### config.mk
export PLATFORM = ihp-sg13g2
export DESIGN_NAME = mc_control_fsm_flat
export DESIGN_NICKNAME = d
export VERILOG_FILES = /design/src/rtl/mc_control_fsm_if.sv /design/src/rtl/mc_control_fsm.sv /design/src/flat_wrapper.sv
export SDC_FILE = /design/constraint.sdc
export NUM_CORES = 1
export LEC_CHECK = 0
export BUFFER_PORTS_ARGS = -buffer_cell sg13g2_buf_1
export CAP_MARGIN = 10
export CORE_MARGIN = 20
export CORE_UTILIZATION = 56
export DETAILED_ROUTE_END_ITERATION = 6
export PLACE_DENSITY = 0.78
export SYNTH_ARGS = -nofsm -noshare
export SYNTH_HDL_FRONTEND = slang
export SYNTH_SLANG_ARGS = --single-unit
### constraint.sdc
create_clock -name clk -period 1.85 [get_ports clk]
set_input_delay 0.2775 -clock clk [delete_from_list [all_inputs] [get_ports clk]]
set_output_delay 0.2775 -clock clk [all_outputs]
set_load 0.03 [all_outputs]
### src/rtl/mc_control_fsm_if.sv
// Control bundle between the multicycle RV32I sequencer (master) and its datapath (slave).
interface mc_control_fsm_if #(
  parameter int CNT_W = 32
);
  logic [6:0]       op;
  logic [2:0]       funct3;
  logic             funct7b5;
  logic [3:0]       Flags;
  logic [2:0]       ImmSrc;
  logic [1:0]       ALUSrcA;
  logic [1:0]       ALUSrcB;
  logic [1:0]       ResultSrc;
  logic             AdrSrc;
  logic             IRWrite;
  logic             PCWrite;
  logic             RegWrite;
  logic             MemWrite;
  logic [3:0]       alucontrol;
  logic             LoadType;
  logic             StoreType;
  logic             PCTargetSrc;
  logic [CNT_W-1:0] instret;
  logic             illegal;

  modport master (
    input  op, funct3, funct7b5, Flags,
    output ImmSrc, ALUSrcA, ALUSrcB, ResultSrc, AdrSrc, IRWrite, PCWrite, RegWrite,
           MemWrite, alucontrol, LoadType, StoreType, PCTargetSrc, instret, illegal
  );

  modport slave (
    output op, funct3, funct7b5, Flags,
    input  ImmSrc, ALUSrcA, ALUSrcB, ResultSrc, AdrSrc, IRWrite, PCWrite, RegWrite,
           MemWrite, alucontrol, LoadType, StoreType, PCTargetSrc, instret, illegal
  );
endinterface

### src/rtl/mc_control_fsm.sv
// Multicycle RV32I main sequencer: one state per cycle (branch 3, load/jalr 5, others 4) plus instret.
// CTRL_ILLEGAL_TRAP_EN: unknown opcodes park the FSM in HALT with a sticky illegal flag; else they retire as NOPs.
module mc_control_fsm #(
  parameter int CNT_W = 32
) (
  input  logic              clk,
  input  logic              rst_n,
  mc_control_fsm_if.master  ctrl_if
);

  typedef enum logic [4:0] {
    S_FETCH, S_DECODE, S_MEMADR, S_MEMREAD, S_MEMWB, S_MEMWRITE, S_EXECR, S_EXECI,
    S_ALUWB, S_BRANCH, S_JAL, S_JALR, S_JALR_PC, S_LUI, S_AUIPC, S_HALT
  } state_t;

  localparam logic [6:0] OP_LOAD  = 7'h03;
  localparam logic [6:0] OP_STORE = 7'h23;
  localparam logic [6:0] OP_R     = 7'h33;
  localparam logic [6:0] OP_I     = 7'h13;
  localparam logic [6:0] OP_BR    = 7'h63;
  localparam logic [6:0] OP_JAL   = 7'h6F;
  localparam logic [6:0] OP_JALR  = 7'h67;
  localparam logic [6:0] OP_LUI   = 7'h37;
  localparam logic [6:0] OP_AUIPC = 7'h17;

  localparam logic [3:0] ALU_ADD  = 4'd0;
  localparam logic [3:0] ALU_SUB  = 4'd1;
  localparam logic [3:0] ALU_AND  = 4'd2;
  localparam logic [3:0] ALU_OR   = 4'd3;
  localparam logic [3:0] ALU_XOR  = 4'd4;
  localparam logic [3:0] ALU_SLT  = 4'd5;
  localparam logic [3:0] ALU_SLTU = 4'd6;
  localparam logic [3:0] ALU_SLL  = 4'd7;
  localparam logic [3:0] ALU_SRL  = 4'd8;
  localparam logic [3:0] ALU_SRA  = 4'd9;

  state_t           r_state;
  state_t           w_next;
  logic [CNT_W-1:0] r_instret;
  logic [2:0]       w_imm;
  logic [1:0]       w_srca, w_srcb, w_res;
  logic             w_adr, w_irw, w_pcw, w_rw, w_mw, w_lt, w_st, w_pct;
  logic [3:0]       w_alu;
  logic             w_taken;

  // allow_sub separates R-type (funct7b5 selects sub) from I-type (addi never subtracts).
  function automatic logic [3:0] alu_dec(input logic [2:0] f3, input logic f7b5,
                                         input logic allow_sub);
    case (f3)
      3'b000:  alu_dec = (allow_sub && f7b5) ? ALU_SUB : ALU_ADD;
      3'b001:  alu_dec = ALU_SLL;
      3'b010:  alu_dec = ALU_SLT;
      3'b011:  alu_dec = ALU_SLTU;
      3'b100:  alu_dec = ALU_XOR;
      3'b101:  alu_dec = f7b5 ? ALU_SRA : ALU_SRL;
      3'b110:  alu_dec = ALU_OR;
      default: alu_dec = ALU_AND;
    endcase
  endfunction

  // Flags = {N,Z,C,V}; C set means no borrow, so unsigned less-than is !C.
  always_comb begin
    case (ctrl_if.funct3)
      3'b000:  w_taken = ctrl_if.Flags[2];
      3'b001:  w_taken = !ctrl_if.Flags[2];
      3'b100:  w_taken = ctrl_if.Flags[3] ^ ctrl_if.Flags[0];
      3'b101:  w_taken = !(ctrl_if.Flags[3] ^ ctrl_if.Flags[0]);
      3'b110:  w_taken = !ctrl_if.Flags[1];
      3'b111:  w_taken = ctrl_if.Flags[1];
      default: w_taken = 1'b0;
    endcase
  end

  always_ff @(posedge clk) begin
    if (rst_n) begin
      r_state   <= S_FETCH;
      r_instret <= '0;
    end else begin
      r_state <= w_next;
      if (r_state != S_FETCH && w_next == S_FETCH) begin
        r_instret <= r_instret + CNT_W'(1);
      end
    end
  end

  always_comb begin
    w_next = r_state;
    case (ctrl_if.op)
      OP_LOAD, OP_I, OP_JALR: w_imm = 3'b000;
      OP_STORE:               w_imm = 3'b001;
      OP_BR:                  w_imm = 3'b010;
      OP_JAL:                 w_imm = 3'b011;
      OP_LUI, OP_AUIPC:       w_imm = 3'b100;
      default:                w_imm = 3'b000;
    endcase
    w_srca = 2'b00;
    w_srcb = 2'b00;
    w_res  = 2'b00;
    w_adr  = 1'b0;
    w_irw  = 1'b0;
    w_pcw  = 1'b0;
    w_rw   = 1'b0;
    w_mw   = 1'b0;
    w_alu  = ALU_ADD;
    w_lt   = 1'b0;
    w_st   = 1'b0;
    w_pct  = 1'b0;
    // Outputs stay at defaults while reset is asserted so an abandoned instruction writes nothing.
    if (!rst_n) begin
      case (r_state)
        S_FETCH: begin
          w_irw = 1'b1; w_pcw = 1'b1; w_srcb = 2'b10; w_res = 2'b10;
          w_next = S_DECODE;
        end
        S_DECODE: begin
          w_srca = 2'b01; w_srcb = 2'b01;
          case (ctrl_if.op)
            OP_LOAD, OP_STORE: w_next = S_MEMADR;
            OP_R:              w_next = S_EXECR;
            OP_I:              w_next = S_EXECI;
            OP_BR:             w_next = S_BRANCH;
            OP_JAL:            w_next = S_JAL;
            OP_JALR:           w_next = S_JALR;
            OP_LUI:            w_next = S_LUI;
            OP_AUIPC:          w_next = S_AUIPC;
`ifdef CTRL_ILLEGAL_TRAP_EN
            default:           w_next = S_HALT;
`else
            default:           w_next = S_FETCH;
`endif
          endcase
        end
        S_MEMADR: begin
          w_srca = 2'b10; w_srcb = 2'b01;
          w_next = (ctrl_if.op == OP_LOAD) ? S_MEMREAD : S_MEMWRITE;
        end
        S_MEMREAD: begin
          w_adr = 1'b1; w_lt = (ctrl_if.funct3 != 3'b010);
          w_next = S_MEMWB;
        end
        S_MEMWB: begin
          w_res = 2'b01; w_rw = 1'b1; w_lt = (ctrl_if.funct3 != 3'b010);
          w_next = S_FETCH;
        end
        S_MEMWRITE: begin
          w_adr = 1'b1; w_mw = 1'b1; w_st = (ctrl_if.funct3 != 3'b010);
          w_next = S_FETCH;
        end
        S_EXECR: begin
          w_srca = 2'b10;
          w_alu  = alu_dec(ctrl_if.funct3, ctrl_if.funct7b5, 1'b1);
          w_next = S_ALUWB;
        end
        S_EXECI: begin
          w_srca = 2'b10; w_srcb = 2'b01;
          w_alu  = alu_dec(ctrl_if.funct3, ctrl_if.funct7b5, 1'b0);
          w_next = S_ALUWB;
        end
        S_ALUWB: begin
          w_rw = 1'b1;
          w_next = S_FETCH;
        end
        S_BRANCH: begin
          w_srca = 2'b10; w_alu = ALU_SUB; w_pcw = w_taken;
          w_next = S_FETCH;
        end
        // PC takes the target held in ALUOut while the ALU forms the link value OldPC+4.
        S_JAL: begin
          w_srca = 2'b01; w_srcb = 2'b10; w_pcw = 1'b1;
          w_next = S_ALUWB;
        end
        S_JALR: begin
          w_srca = 2'b10; w_srcb = 2'b01; w_pct = 1'b1;
          w_next = S_JALR_PC;
        end
        S_JALR_PC: begin
          w_srca = 2'b01; w_srcb = 2'b10; w_pcw = 1'b1;
          w_next = S_ALUWB;
        end
        S_LUI: begin
          w_srca = 2'b10; w_srcb = 2'b01;
          w_next = S_ALUWB;
        end
        S_AUIPC: begin
          w_srca = 2'b01; w_srcb = 2'b01;
          w_next = S_ALUWB;
        end
        S_HALT:  w_next = S_HALT;
        default: w_next = S_FETCH;
      endcase
    end
  end

`ifdef CTRL_ILLEGAL_TRAP_EN
  logic r_illegal;
  always_ff @(posedge clk) begin
    if (rst_n) begin
      r_illegal <= 1'b0;
    end else if (w_next == S_HALT) begin
      r_illegal <= 1'b1;
    end
  end
  assign ctrl_if.illegal = r_illegal;
`else
  assign ctrl_if.illegal = 1'b0;
`endif

  assign ctrl_if.ImmSrc      = w_imm;
  assign ctrl_if.ALUSrcA     = w_srca;
  assign ctrl_if.ALUSrcB     = w_srcb;
  assign ctrl_if.ResultSrc   = w_res;
  assign ctrl_if.AdrSrc      = w_adr;
  assign ctrl_if.IRWrite     = w_irw;
  assign ctrl_if.PCWrite     = w_pcw;
  assign ctrl_if.RegWrite    = w_rw;
  assign ctrl_if.MemWrite    = w_mw;
  assign ctrl_if.alucontrol  = w_alu;
  assign ctrl_if.LoadType    = w_lt;
  assign ctrl_if.StoreType   = w_st;
  assign ctrl_if.PCTargetSrc = w_pct;
  assign ctrl_if.instret     = r_instret;

endmodule

### src/flat_wrapper.sv
// flat-port wrapper written by rule: the top's interface ports become plain ports
module mc_control_fsm_flat 
#(
  parameter int CNT_W = 32
)
  (clk, rst_n, ctrl_if_op, ctrl_if_funct3, ctrl_if_funct7b5, ctrl_if_Flags, ctrl_if_ImmSrc, ctrl_if_ALUSrcA, ctrl_if_ALUSrcB, ctrl_if_ResultSrc, ctrl_if_AdrSrc, ctrl_if_IRWrite, ctrl_if_PCWrite, ctrl_if_RegWrite, ctrl_if_MemWrite, ctrl_if_alucontrol, ctrl_if_LoadType, ctrl_if_StoreType, ctrl_if_PCTargetSrc, ctrl_if_instret, ctrl_if_illegal);
  mc_control_fsm_if #(.CNT_W(CNT_W)) ctrl_if_i ();
  input  logic clk;
  input  logic rst_n;
  input wire logic [$bits(ctrl_if_i.op)-1:0] ctrl_if_op;
  input wire logic [$bits(ctrl_if_i.funct3)-1:0] ctrl_if_funct3;
  input wire logic [$bits(ctrl_if_i.funct7b5)-1:0] ctrl_if_funct7b5;
  input wire logic [$bits(ctrl_if_i.Flags)-1:0] ctrl_if_Flags;
  output wire logic [$bits(ctrl_if_i.ImmSrc)-1:0] ctrl_if_ImmSrc;
  output wire logic [$bits(ctrl_if_i.ALUSrcA)-1:0] ctrl_if_ALUSrcA;
  output wire logic [$bits(ctrl_if_i.ALUSrcB)-1:0] ctrl_if_ALUSrcB;
  output wire logic [$bits(ctrl_if_i.ResultSrc)-1:0] ctrl_if_ResultSrc;
  output wire logic [$bits(ctrl_if_i.AdrSrc)-1:0] ctrl_if_AdrSrc;
  output wire logic [$bits(ctrl_if_i.IRWrite)-1:0] ctrl_if_IRWrite;
  output wire logic [$bits(ctrl_if_i.PCWrite)-1:0] ctrl_if_PCWrite;
  output wire logic [$bits(ctrl_if_i.RegWrite)-1:0] ctrl_if_RegWrite;
  output wire logic [$bits(ctrl_if_i.MemWrite)-1:0] ctrl_if_MemWrite;
  output wire logic [$bits(ctrl_if_i.alucontrol)-1:0] ctrl_if_alucontrol;
  output wire logic [$bits(ctrl_if_i.LoadType)-1:0] ctrl_if_LoadType;
  output wire logic [$bits(ctrl_if_i.StoreType)-1:0] ctrl_if_StoreType;
  output wire logic [$bits(ctrl_if_i.PCTargetSrc)-1:0] ctrl_if_PCTargetSrc;
  output wire logic [$bits(ctrl_if_i.instret)-1:0] ctrl_if_instret;
  output wire logic [$bits(ctrl_if_i.illegal)-1:0] ctrl_if_illegal;
  assign ctrl_if_i.op = ctrl_if_op;
  assign ctrl_if_i.funct3 = ctrl_if_funct3;
  assign ctrl_if_i.funct7b5 = ctrl_if_funct7b5;
  assign ctrl_if_i.Flags = ctrl_if_Flags;
  assign ctrl_if_ImmSrc = ctrl_if_i.ImmSrc;
  assign ctrl_if_ALUSrcA = ctrl_if_i.ALUSrcA;
  assign ctrl_if_ALUSrcB = ctrl_if_i.ALUSrcB;
  assign ctrl_if_ResultSrc = ctrl_if_i.ResultSrc;
  assign ctrl_if_AdrSrc = ctrl_if_i.AdrSrc;
  assign ctrl_if_IRWrite = ctrl_if_i.IRWrite;
  assign ctrl_if_PCWrite = ctrl_if_i.PCWrite;
  assign ctrl_if_RegWrite = ctrl_if_i.RegWrite;
  assign ctrl_if_MemWrite = ctrl_if_i.MemWrite;
  assign ctrl_if_alucontrol = ctrl_if_i.alucontrol;
  assign ctrl_if_LoadType = ctrl_if_i.LoadType;
  assign ctrl_if_StoreType = ctrl_if_i.StoreType;
  assign ctrl_if_PCTargetSrc = ctrl_if_i.PCTargetSrc;
  assign ctrl_if_instret = ctrl_if_i.instret;
  assign ctrl_if_illegal = ctrl_if_i.illegal;
  mc_control_fsm #(.CNT_W(CNT_W)) u_core (.clk(clk), .rst_n(rst_n), .ctrl_if(ctrl_if_i));
endmodule
Word level (Yosys, flattened, before mapping)
Index checks and enable logic that the tools add are counted.

cells by class
  add/sub/neg operators = 1
  equality and inequality tests = 32
  muxes and demuxes = 34
  bitwise operators = 1
  reductions and logical operators = 18

operators by type and width
  kind                                                                   number
  4-bit case mux with 7 select lines                                     2
  5-bit by 4-bit equality test with 1-bit output, second input constant  8
  5-bit case mux with 7 select lines                                     1
  32-bit by 1-bit adder with 32-bit output, second input constant        1
  4-bit case mux with 8 select lines                                     1
  7-bit by 6-bit equality test with 1-bit output, second input constant  3
  7-bit equality test, second input constant                             3
  5-bit by 3-bit equality test with 1-bit output, second input constant  4
  6-bit OR reduction                                                     3
  1-bit 2-to-1 mux                                                       17
  7-bit by 5-bit equality test with 1-bit output, second input constant  2
  3-bit equality test, second input constant                             4
  2-bit case mux with 2 select lines                                     3
  3-bit case mux with 4 select lines                                     1
  4-bit case mux with 3 select lines                                     1
  5-bit by 2-bit equality test with 1-bit output, second input constant  2
  5-bit zero test                                                        2
  2-bit OR reduction                                                     5
  7-bit by 2-bit equality test with 1-bit output, second input constant  1
  3-bit by 2-bit equality test with 1-bit output, second input constant  2
  2-bit 2-to-1 mux                                                       3
  1-bit case mux with 6 select lines                                     1
  5-bit by 1-bit equality test with 1-bit output, second input constant  1
  5-bit 2-to-1 mux                                                       1
  12 further kinds                                                       14

storage, ports and cells
  bits in registers = 37
  input bits = 17
  output and inout bits = 54
  word-level logic and storage cells = 88

Depth between registers and ports, before layout
Gate-level depths: netlist of run 1.

  word-level depth = 7
  depth in mapped cells = 11
  mapped depth without buffers = 7

Least setup slack after synthesis of run 1
Ideal clock, no wire load.

  path kind = input -> output
  start point = input port rst_n
  end point = output port ctrl_if_ResultSrc[1]
  data arrival time = 1357 ps
  required time = 1572 ps
  path slack = 215 ps
  stages on the path = 5
  path buffers = 3
  cell sequence = buf_1 -> or2_1 -> buf_1 -> nor4_1 -> buf_1

between the ends
  word-level cells in the longest chain between the ends = 1

ends and longest elaborated chain
  what              line                   source
  start, declared   flat_wrapper.sv:9      input logic rst_n;
  2-bit 2-to-1 mux  mc_control_fsm.sv:109  if (!rst_n) begin
  end, declared     flat_wrapper.sv:17     output wire logic [$bits(ctrl_if_i.ResultSrc)-1:0] ctrl_if_ResultSrc;

No other way between the ends.

Final worst setup path of run 1
  start point = register u_core.r_state[0]
  end point = register u_core.r_instret[9] (netlist: u_core.ctrl_if.instret[9])

between the ends
  word-level cells in the longest chain between the ends = 6
  elaborated cells between the ends (all ways) = 18
  classes of those cells = eq/ne (11); mux (2); reduce/logical (5)

ends and longest elaborated chain
  what                                                                                                              line                   source
  start, declared                                                                                                   mc_control_fsm.sv:37   state_t r_state;
  start signal, assigned                                                                                            mc_control_fsm.sv:79   r_state <= w_next;
  5-bit by 4-bit equality test with 1-bit output or 5-bit by 3-bit equality test with 1-bit output (tied branches)  mc_control_fsm.sv:110  case (r_state)
  6-bit OR reduction (no line)                                                                                      n/a
  5-bit case mux with 7 select lines                                                                                mc_control_fsm.sv:110
  5-bit 2-to-1 mux                                                                                                  mc_control_fsm.sv:109
  5-bit zero test                                                                                                   mc_control_fsm.sv:80   if (r_state != S_FETCH && w_next == S_FETCH) begin
  1-bit logical AND *                                                                                               mc_control_fsm.sv:80
  end signal, assigned                                                                                              mc_control_fsm.sv:81   r_instret <= r_instret + CNT_W'(1);
  end, declared                                                                                                     mc_control_fsm.sv:39   logic [CNT_W-1:0] r_instret;

Mark *: on every way between the ends. The rest lies on a longest branch, timed or not.
A chain may end at the register's enable or synchronous reset.

==> metrics.csv, run 1 <==
metric,value,unit
status,completed,
Metal3 WL,4370,um
die height,135,um
Clock Power Share,0.234,
"Seq/Total Area, Yosys",0.357,
Worst IR Drop VDD,0.00343,V
cell count of the worst hold path,2,
"flops & latches, synth",37,
switching part of the total,0.172,
CTS tree,done,
number of global-route vias before repair,2708,
fmax,594,MHz
first-pass GRT wire length,16300,um
start point of the critical path,u_core.r_state[0]$_SDFF_PP0_,
row cnt,24,
max-fanout violation count,0,
post-DP HPWL,8050,um
CP required,1950,ps
DR WL/cell,21.4,um
hold-fix buffers at CTS,0,
core area,8580,um^2
final hold violation count,0,
R2R Path End,u_core.ctrl_if.instret[9]$_SDFFE_PP0P_,
Antenna Cells,0,
CP arrival,1790,ps
fin. max-slew vios,0,
Net Switching,272,uW
later-pin clock latency in the skew report,230,ps
end of the critical path,u_core.ctrl_if.instret[9]$_SDFFE_PP0P_,
Metal2 WL,5500,um
1st-iter DRT viols,135,
drt via density,5.64,
largest net degree at the start of global routing,9,
"commonest non-fill, non-tap cell in the layout",buf_1,
via count,2629,
top cell type's share of synthesized area,0.357,
worst slew pin tran,278,ps
Final WS setup,166,ps
Initial Utilization,0.591,
global route total overflow,0,
Die X,135,um
"Clk pin slew, worst setup/hold paths",40,ps
Layout area overhead,16.3,%
Post-Synthesis Cells,344,
H-tree level count,3,
"critical path fanouts, max",8,
unrepaired setup endpoints after global routing,no,
Lkg Pwr,187,nW
Clock Sinks,37,
PwrDens,268,nW/um^2
Reg2Reg Setup Slack,170,ps
Final Non-Filler Cells,466,
Yosys Warn Count,1,
Final Setup Violations,0,
post-route clock period utilization,0.910,
RD Place Congestion,0.492,
synthesized area,5070,um^2
I/O Pins,71,
GR Util All Layers,0.0782,
maxcap violations,0,
final core utilization,0.688,
Worst setup SP type,register,
CTS buffer count,9,
Fin Hold WS,332,ps
layout cell share with drive strength beyond 1,0.0644,
postcts setup bufs,0,
Unique masters post-synth,35,
internal power,1.31,mW
FF-to-FF Start,u_core.r_state[0]$_SDFF_PP0_,
post-CTS sizing,0,
critical path class,register to register,
Die Area,18300,um^2
Hold Path Class,register to register,
crit end category,register,
fin area,5900,um^2
Avg Inst Size Synth,14.7,um^2
final WL,9990,um
uppermost layer routed,Metal4,
First-pass DRT Iterations,4,
CTS Buffer Depth,2,
worst clock skew,7.20,ps
Cells after DPL,454,
combinational power share,0.076,
IO buf count,69,
Total Power,1.58,mW
Well Taps,0,
TNS Setup,0,ps
biggest area consumer among synthesized cells,dfrbpq_1,
Slew HR,0.889,
# DRC,0,
most frequent cells in the layout,"buf_1, nor2_1, dfrbpq_1, tiehi, xnor2_1",
sequential power share,0.691,
antenna violations before repair,0,
Nets,482,
reg2reg path depth,9,
root buf cell,buf_4,
pre-CTS setup slack,124,ps
placed cell areas,5750,um^2
ANT nets after route,0,
dominant cells by area after synthesis,"dfrbpq_1, xnor2_1, nor2_1",
Metal4 Routed Length,113,um
Period minus WS final,1680,ps
## critical path: stages (launching register included)
cell,delay [ps]
dfrbpq_1,250
nor2b_1,110
a221oi_1,170
nand3_1,180
nand3b_1,160
buf_1,120
buf_1,170
nor4_1,230
xnor2_1,140
nor2_1,40
## sequential cells by signal, indices dropped and copies added, names as in the netlist
register,count
u_core.r_state,5
u_core.ctrl_if.instret,32
## kinds of logic after synthesis
kind of cell	Yosys count	synth area share
simple gates	194	0.382
other cells	2	0.00286
mux	6	0.0215
buf+inv	36	0.0722
xor+xnor	26	0.0744
flops	37	0.357
compound gates	43	0.0901
## how the worst min path moves through the flow
| stage | slack [ps] | from | to |
|---|---|---|---|
| floorplan | 380 | u_core.ctrl_if.instret[28]$_SDFFE_PP0P_ | u_core.ctrl_if.instret[28]$_SDFFE_PP0P_ |
| global placement | 310 | u_core.ctrl_if.instret[28]$_SDFFE_PP0P_ | u_core.ctrl_if.instret[28]$_SDFFE_PP0P_ |
| CTS | 330 | u_core.ctrl_if.instret[31]$_SDFFE_PP0P_ | u_core.ctrl_if.instret[31]$_SDFFE_PP0P_ |
| detailed placement | 320 | u_core.ctrl_if.instret[31]$_SDFFE_PP0P_ | u_core.ctrl_if.instret[31]$_SDFFE_PP0P_ |
| global route | 350 | ctrl_if_op[4] | u_core.r_state[2]$_SDFF_PP0_ |
| finish | 330 | u_core.ctrl_if.instret[31]$_SDFFE_PP0P_ | u_core.ctrl_if.instret[31]$_SDFFE_PP0P_ |
## synthesized netlist by cell type (all sizes together)
| cell | n |
|---|---|
| nand2 | 19 |
| nand3 | 15 |
| nand3b | 4 |
| tielo | 1 |
| and2 | 7 |
| a22oi | 4 |
| dfrbpq | 37 |
| or4 | 3 |
| and4 | 4 |
| nand4 | 11 |
| tiehi | 1 |
| buf | 24 |
| or2 | 9 |
| a21o | 6 |
| nand2b | 12 |
| a221oi | 2 |
| nor3 | 22 |
| xnor2 | 22 |
| xor2 | 4 |
| nor4 | 21 |
| or3 | 8 |
| mux2 | 6 |
| a21oi | 17 |
| inv | 12 |
| nor2 | 38 |
| o21ai | 14 |
| nor2b | 16 |
| and3 | 5 |
## layout make-up
| class | count | area, um^2 |
|---|---|---|
| multi-input cells | 269 | 2880 |
| clock inverters | 3 | 16.3 |
| inverters | 12 | 65.3 |
| repair buffers | 97 | 713 |
| fillers | 446 | 2680 |
| flip-flops and latches | 37 | 1810 |
| tie cells | 39 | 283 |
| clock buffers | 9 | 131 |
## power by group through the flow
stage          logic [mW]  registers (mW)  clock network, mW
3_3_place_gp        0.115            1.10                  0
6_report            0.119            1.09              0.370
2_1_floorplan      0.0885            1.11                  0
5_1_grt             0.135            1.09              0.405
3_5_place_dp        0.118            1.11                  0
4_1_cts             0.119            1.09              0.379
## routing by layer
metal / track usage / vias to the layer above
Metal5: 0 / -
Metal2: 0.204 / 1160
Metal1: - / 1434
Metal4: 0 / 0
Metal3: 0.120 / 35
Power figures use the tool's default switching activity.
==> run 2: changes to the inputs <==
- REMOVE_ABC_BUFFERS: not set -> 1
==> run 2 against run 1 <==
  * Cell count is 0.21% lower
  * Wire length rose by 0.66%
  * Clock skew fell by 1.9 ps
  * Global-route usage barely moved
  * Register-to-register slack is essentially flat
  * Sequential power is essentially flat
  * Flip-flop and latch count unchanged
  * Maximum frequency is 1.9% lower
  * Worst setup slack got worse by 32 ps
  * Highest routed layer unchanged
==> metrics.csv, run 2 (synthesized netlist as in run 1, its figures left out) <==
metric,value,unit,change
RD Place Congestion,0.497,,was 0.492
filler instances,458,,was 446
Nets,481,,was 482
layout cell share with drive strength beyond 1,0.0667,,was 0.0644
maxcap violations,0,,unchanged
crit end category,output port,,was register
Total Power,1.58,mW,about the same
most frequent cells in the layout,"buf_1, nor2_1, dfrbpq_1, tiehi, xnor2_1",,unchanged
later-pin clock latency in the skew report,220,ps,was 230 ps
Final WS setup,135,ps,was 166 ps
die height,135,um,unchanged
Die Area,18300,um^2,unchanged
internal power,1.31,mW,about the same
"commonest non-fill, non-tap cell in the layout",buf_1,,unchanged
1st-iter DRT viols,127,,was 135
Antenna Cells,0,,unchanged
unrepaired setup endpoints after global routing,no,,unchanged
Lkg Pwr,184,nW,was 187 nW
switching part of the total,0.172,,about the same
CTS buffer count,9,,unchanged
Hold Path Class,register to register,,unchanged
CTS tree,done,,unchanged
post-DP HPWL,8250,um,was 8050 um
drt via density,5.68,,was 5.64
post-route clock period utilization,0.927,,was 0.910
Worst IR Drop VDD,0.00402,V,was 0.00343 V
final core utilization,0.687,,was 0.688
Die X,135,um,unchanged
# DRC,0,,unchanged
First-pass DRT Iterations,4,,unchanged
DR WL/cell,21.6,um,was 21.4 um
number of global-route vias before repair,2641,,was 2708
Period minus WS final,1720,ps,was 1680 ps
Worst setup SP type,register,,unchanged
root buf cell,buf_4,,unchanged
Fin Hold WS,342,ps,was 332 ps
CP arrival,1440,ps,was 1790 ps
"critical path fanouts, max",8,,unchanged
"Clk pin slew, worst setup/hold paths",40,ps,about the same
via count,2643,,was 2629
fmax,583,MHz,was 594 MHz
status,completed,,unchanged
Clock Sinks,37,,unchanged
PwrDens,268,nW/um^2,about the same
sequential power share,0.691,,about the same
first-pass GRT wire length,16200,um,was 16300 um
IO buf count,69,,unchanged
fin. max-slew vios,0,,unchanged
largest net degree at the start of global routing,9,,unchanged
Clock Power Share,0.232,,was 0.234
core area,8580,um^2,unchanged
Net Switching,271,uW,was 272 uW
ANT nets after route,0,,unchanged
critical path class,register to output port,,was register to register
Slew HR,0.894,,was 0.889
CP required,1570,ps,was 1950 ps
Well Taps,0,,unchanged
Final Setup Violations,0,,unchanged
combinational power share,0.077,,was 0.076
antenna violations before repair,0,,unchanged
Layout area overhead,16.2,%,was 16.3%
worst slew pin tran,266,ps,was 278 ps
final hold violation count,0,,unchanged
worst clock skew,5.26,ps,was 7.20 ps
GR Util All Layers,0.0782,,about the same
H-tree level count,3,,unchanged
max FFs per register,32,,unchanged
global route total overflow,0,,unchanged
I/O Pins,71,,unchanged
max-fanout violation count,0,,unchanged
final WL,10100,um,was 9990 um
pre-CTS setup slack,102,ps,was 124 ps
Initial Utilization,0.591,,unchanged
row cnt,24,,unchanged
CTS Buffer Depth,2,,unchanged
## run 2: changes by cell type in the layout (fill, tap and decap cells not counted), sizes merged
| cell | before | now |
|---|---|---|
| buf | 106 | 105 |
## run 2: cell type report
cell class / instances / area [um^2] / share of cell area
clock buffers: 9 / 131 / 0.0222
clock inverters: 3 / 16.3 / 0.00277
inverters: 12 / 65.3 / 0.0111
multi-input cells: 269 / 2880 / 0.490
flip-flops and latches: 37 / 1810 / 0.308
tie cells: 39 / 283 / 0.0480
repair buffers: 96 / 700 / 0.119
## run 2: metal layers
| metal | wire (um) | part of all wire | GRT usage |
|---|---|---|---|
| Metal5 | 0 | 0 | 0 |
| Metal4 | 174 | 0.017 | 0 |
| Metal3 | 4070 | 0.41 | 0.116 |
| Metal2 | 5800 | 0.58 | 0.209 |
## run 2: critical path, stage by stage (launching register included)
cell	delay, ps
dfrbpq_1	240
buf_1	190
buf_1	160
nor2b_1	70
nor3_1	100
a21oi_1	50
nor3_1	140
a21o_1	110
buf_1	150
## run 2: path summary, 6_finish.rpt
path / slack (ps) / to / cells after the start / startpoint
min reg2reg: 340 / u_core.ctrl_if.instret[24]$_SDFFE_PP0P_ / 2 / u_core.ctrl_if.instret[24]$_SDFFE_PP0P_
min: 340 / u_core.ctrl_if.instret[24]$_SDFFE_PP0P_ / 2 / u_core.ctrl_if.instret[24]$_SDFFE_PP0P_
max: 130 / ctrl_if_PCWrite / 8 / u_core.r_state[1]$_SDFF_PP0_
max reg2reg: 160 / u_core.ctrl_if.instret[29]$_SDFFE_PP0P_ / 9 / u_core.r_state[1]$_SDFF_PP0_
## run 2: through the flow
stage	setup TNS, ps	instance area, um^2	std cells
3_3_place_gp	0	5730	452
6_report	0	5890	465
3_5_place_dp	0	5730	452
2_1_floorplan	-4210	5040	357
5_1_grt	0	5890	465
4_1_cts	0	5880	464
## run 2: repair_timing
item / 4_1_cts / 5_1_grt
setup endpoints to repair: 0 / 8
gates resized for setup: 0 / 3
hold buffers: 0 / 0
setup buffers: 0 / 1
## run 2: power groups by stage
stage	Clock, mW	Combinational [mW]	Sequential (mW)
3_5_place_dp	0	0.118	1.11
5_1_grt	0.414	0.135	1.09
4_1_cts	0.379	0.118	1.09
3_3_place_gp	0	0.115	1.11
2_1_floorplan	0	0.0659	1.11
6_report	0.368	0.121	1.09
==> run 3: changes to the inputs <==
- clock period: 1.85 -> 1.9 ns (I/O delays scaled with it)
==> run 3 against run 2 <==
  * Global-route usage about the same
  * Flip-flop and latch count unchanged
  * Clock skew is 2.4 ps higher
  * Wire length rose by 0.37%
==> metrics.csv, run 3 (synthesized netlist as in run 1, its figures left out) <==
metric,value,unit,change
status,completed,,unchanged
fmax,575,MHz,
RD Place Congestion,0.504,,was 0.497
final hold violation count,0,,unchanged
PwrDens,262,nW/um^2,was 268 nW/um^2
area of the multi-input gates,2880,um^2,about the same
sequential power share,0.690,,was 0.691
critical path depth,10,,was 8
final core utilization,0.686,,was 0.687
CTS buffer count,9,,unchanged
"Cell Chain, Critical Path",buf_2 -> nor2_1 -> nand4_1 -> nand3_1 -> nand3b_1 -> buf_1 -> buf_2 -> nor4_1 -> xnor2_1 -> nor2_1,,was buf_1 -> buf_1 -> nor2b_1 -> nor3_1 -> a21oi_1 -> nor3_1 -> a21o_1 -> buf_1
Layout area overhead,16.0,%,was 16.2%
Hold Path Class,register to register,,unchanged
H-tree level count,3,,unchanged
critical path class,register to register,,was register to output port
Total Power,1.54,mW,was 1.58 mW
Clock Sinks,37,,unchanged
placed cell areas,5730,um^2,about the same
hold-fix buffers at CTS,0,,unchanged
Worst IR Drop VDD,0.00682,V,was 0.00402 V
die height,135,um,unchanged
maxcap violations,0,,unchanged
CTS Buffer Depth,2,,unchanged
First-pass DRT Iterations,4,,unchanged
fin area,5880,um^2,was 5890 um^2
CTS tree,done,,unchanged
1st-iter DRT viols,135,,was 127
max FFs per register,32,,unchanged
CP peak stage delay,280,ps,was 240 ps
"Clk pin slew, worst setup/hold paths",40,ps,about the same
ANT nets after route,0,,unchanged
FF-to-FF Start,u_core.r_state[1]$_SDFF_PP0_,,unchanged
Well Taps,0,,unchanged
CP max-delay cell,dfrbpq_1,,unchanged
CP required,2010,ps,was 1570 ps
row cnt,24,,unchanged
R2R Path End,u_core.ctrl_if.instret[20]$_SDFFE_PP0P_,,was u_core.ctrl_if.instret[29]$_SDFFE_PP0P_
I/O Pins,71,,unchanged
Initial Utilization,0.591,,unchanged
Final Non-Filler Cells,464,,was 465
max-fanout violation count,0,,unchanged
layout cell share with drive strength beyond 1,0.0668,,was 0.0667
post-route clock period utilization,0.915,,
reg2reg path depth,10,,was 9
hold path endpoint,u_core.ctrl_if.instret[31]$_SDFFE_PP0P_,,was u_core.ctrl_if.instret[24]$_SDFFE_PP0P_
Lkg Pwr,184,nW,about the same
DR WL/cell,21.7,um,was 21.6 um
crit end category,register,,was output port
root buf cell,buf_4,,unchanged
CP arrival,1850,ps,was 1440 ps
number of global-route vias before repair,2641,,unchanged
combinational power share,0.076,,was 0.077
Hold Path Origin,u_core.ctrl_if.instret[31]$_SDFFE_PP0P_,,was u_core.ctrl_if.instret[24]$_SDFFE_PP0P_
TNS Setup,0,ps,unchanged
Die X,135,um,unchanged
# DRC,0,,unchanged
internal power,1.28,mW,was 1.31 mW
Final Setup Violations,0,,unchanged
"commonest non-fill, non-tap cell in the layout",buf_1,,unchanged
IO buf count,69,,unchanged
Slew HR,0.881,,was 0.894
worst clock skew,7.64,ps,was 5.26 ps
Net Switching,267,uW,was 271 uW
Seq. cell area,1810,um^2,unchanged
Period minus WS final,1740,ps,
global route total overflow,0,,unchanged
cell count of the worst hold path,2,,unchanged
antenna violations before repair,0,,unchanged
Worst setup SP type,register,,unchanged
drt via density,5.67,,was 5.68
Crit path buffers/inverters,3,,unchanged
most frequent cells in the layout,"buf_1, nor2_1, dfrbpq_1, tiehi, xnor2_1",,unchanged
unrepaired setup endpoints after global routing,no,,unchanged
post-DP HPWL,8090,um,was 8250 um
Cells after DPL,452,,unchanged
Antenna Cells,0,,unchanged
final WL,10100,um,about the same
"delay-heaviest family, CP",simple AND/OR/NAND/NOR gates,,was buffers and inverters
core area,8580,um^2,unchanged
GR Util All Layers,0.0781,,was 0.0782
Clock Power Share,0.234,,was 0.232
Die Area,18300,um^2,unchanged
postcts setup bufs,0,,unchanged
switching part of the total,0.173,,was 0.172
fin. max-slew vios,0,,unchanged
Reg2Reg Setup Slack,160,ps,about the same
worst slew pin tran,299,ps,was 266 ps
Nets,480,,was 481
largest net degree at the start of global routing,9,,unchanged
"critical path fanouts, max",8,,unchanged
later-pin clock latency in the skew report,230,ps,was 220 ps
post-CTS sizing,0,,unchanged
first-pass GRT wire length,16200,um,unchanged
filler instances,471,,was 458
via count,2631,,was 2643
-- run 3: cell types whose count changed in the layout (fill, tap and decap cells not counted), sizes merged --
cell / change
buf: -1
-- run 3: worst max path at each step --
stage | startpoint | endpoint | slack, ps
final | u_core.r_state[1]$_SDFF_PP0_ | u_core.ctrl_if.instret[20]$_SDFFE_PP0P_ | 160
after CTS | u_core.r_state[0]$_SDFF_PP0_ | u_core.ctrl_if.instret[20]$_SDFFE_PP0P_ | 120
after global routing | u_core.r_state[1]$_SDFF_PP0_ | u_core.ctrl_if.instret[10]$_SDFFE_PP0P_ | 30
after detailed placement | ctrl_if_op[2] | u_core.ctrl_if.instret[30]$_SDFFE_PP0P_ | 130
after floorplan | u_core.r_state[2]$_SDFF_PP0_ | u_core.ctrl_if.instret[16]$_SDFFE_PP0P_ | -360
after global placement | u_core.r_state[0]$_SDFF_PP0_ | u_core.ctrl_if.instret[10]$_SDFFE_PP0P_ | 170
-- run 3: power by group through the flow --
stage | combinational [mW] | clock (mW) | sequential [mW]
global route | 0.131 | 0.401 | 1.06
detailed placement | 0.116 | 0 | 1.08
finish | 0.117 | 0.361 | 1.06
floorplan | 0.0641 | 0 | 1.08
CTS | 0.116 | 0.371 | 1.06
global placement | 0.113 | 0 | 1.08
-- run 3: stage by stage --
stage	hold WS (ps)	setup slack, ps
5_1_grt	345	34.1
6_report	326	161
2_1_floorplan	335	-356
4_1_cts	331	122
3_3_place_gp	312	169
3_5_place_dp	321	132
-- run 3: worst min-delay path: stages (launching register included) --
cell      delay [ps]
dfrbpq_1         190
o21ai_1           50
a21oi_2           50
-- run 3: layer usage --
layer / global-route usage / up-vias / part of all wire / routed length (um)
Metal4: 0 / 0 / 0.021 / 215
Metal2: 0.214 / 1155 / 0.57 / 5760
Metal1: - / 1427 / - / -
Metal3: 0.112 / 49 / 0.41 / 4120
Metal5: 0 / - / 0 / 0
-- run 3: final cells by class --
type / count / share of cell area
Clock buffer: 9 / 0.0222
Clock inverter: 3 / 0.00278
Inverter: 12 / 0.0111
Multi-Input combinational cell: 269 / 0.490
Sequential cell: 37 / 0.308
Tie cell: 39 / 0.0481
Timing Repair Buffer: 95 / 0.118
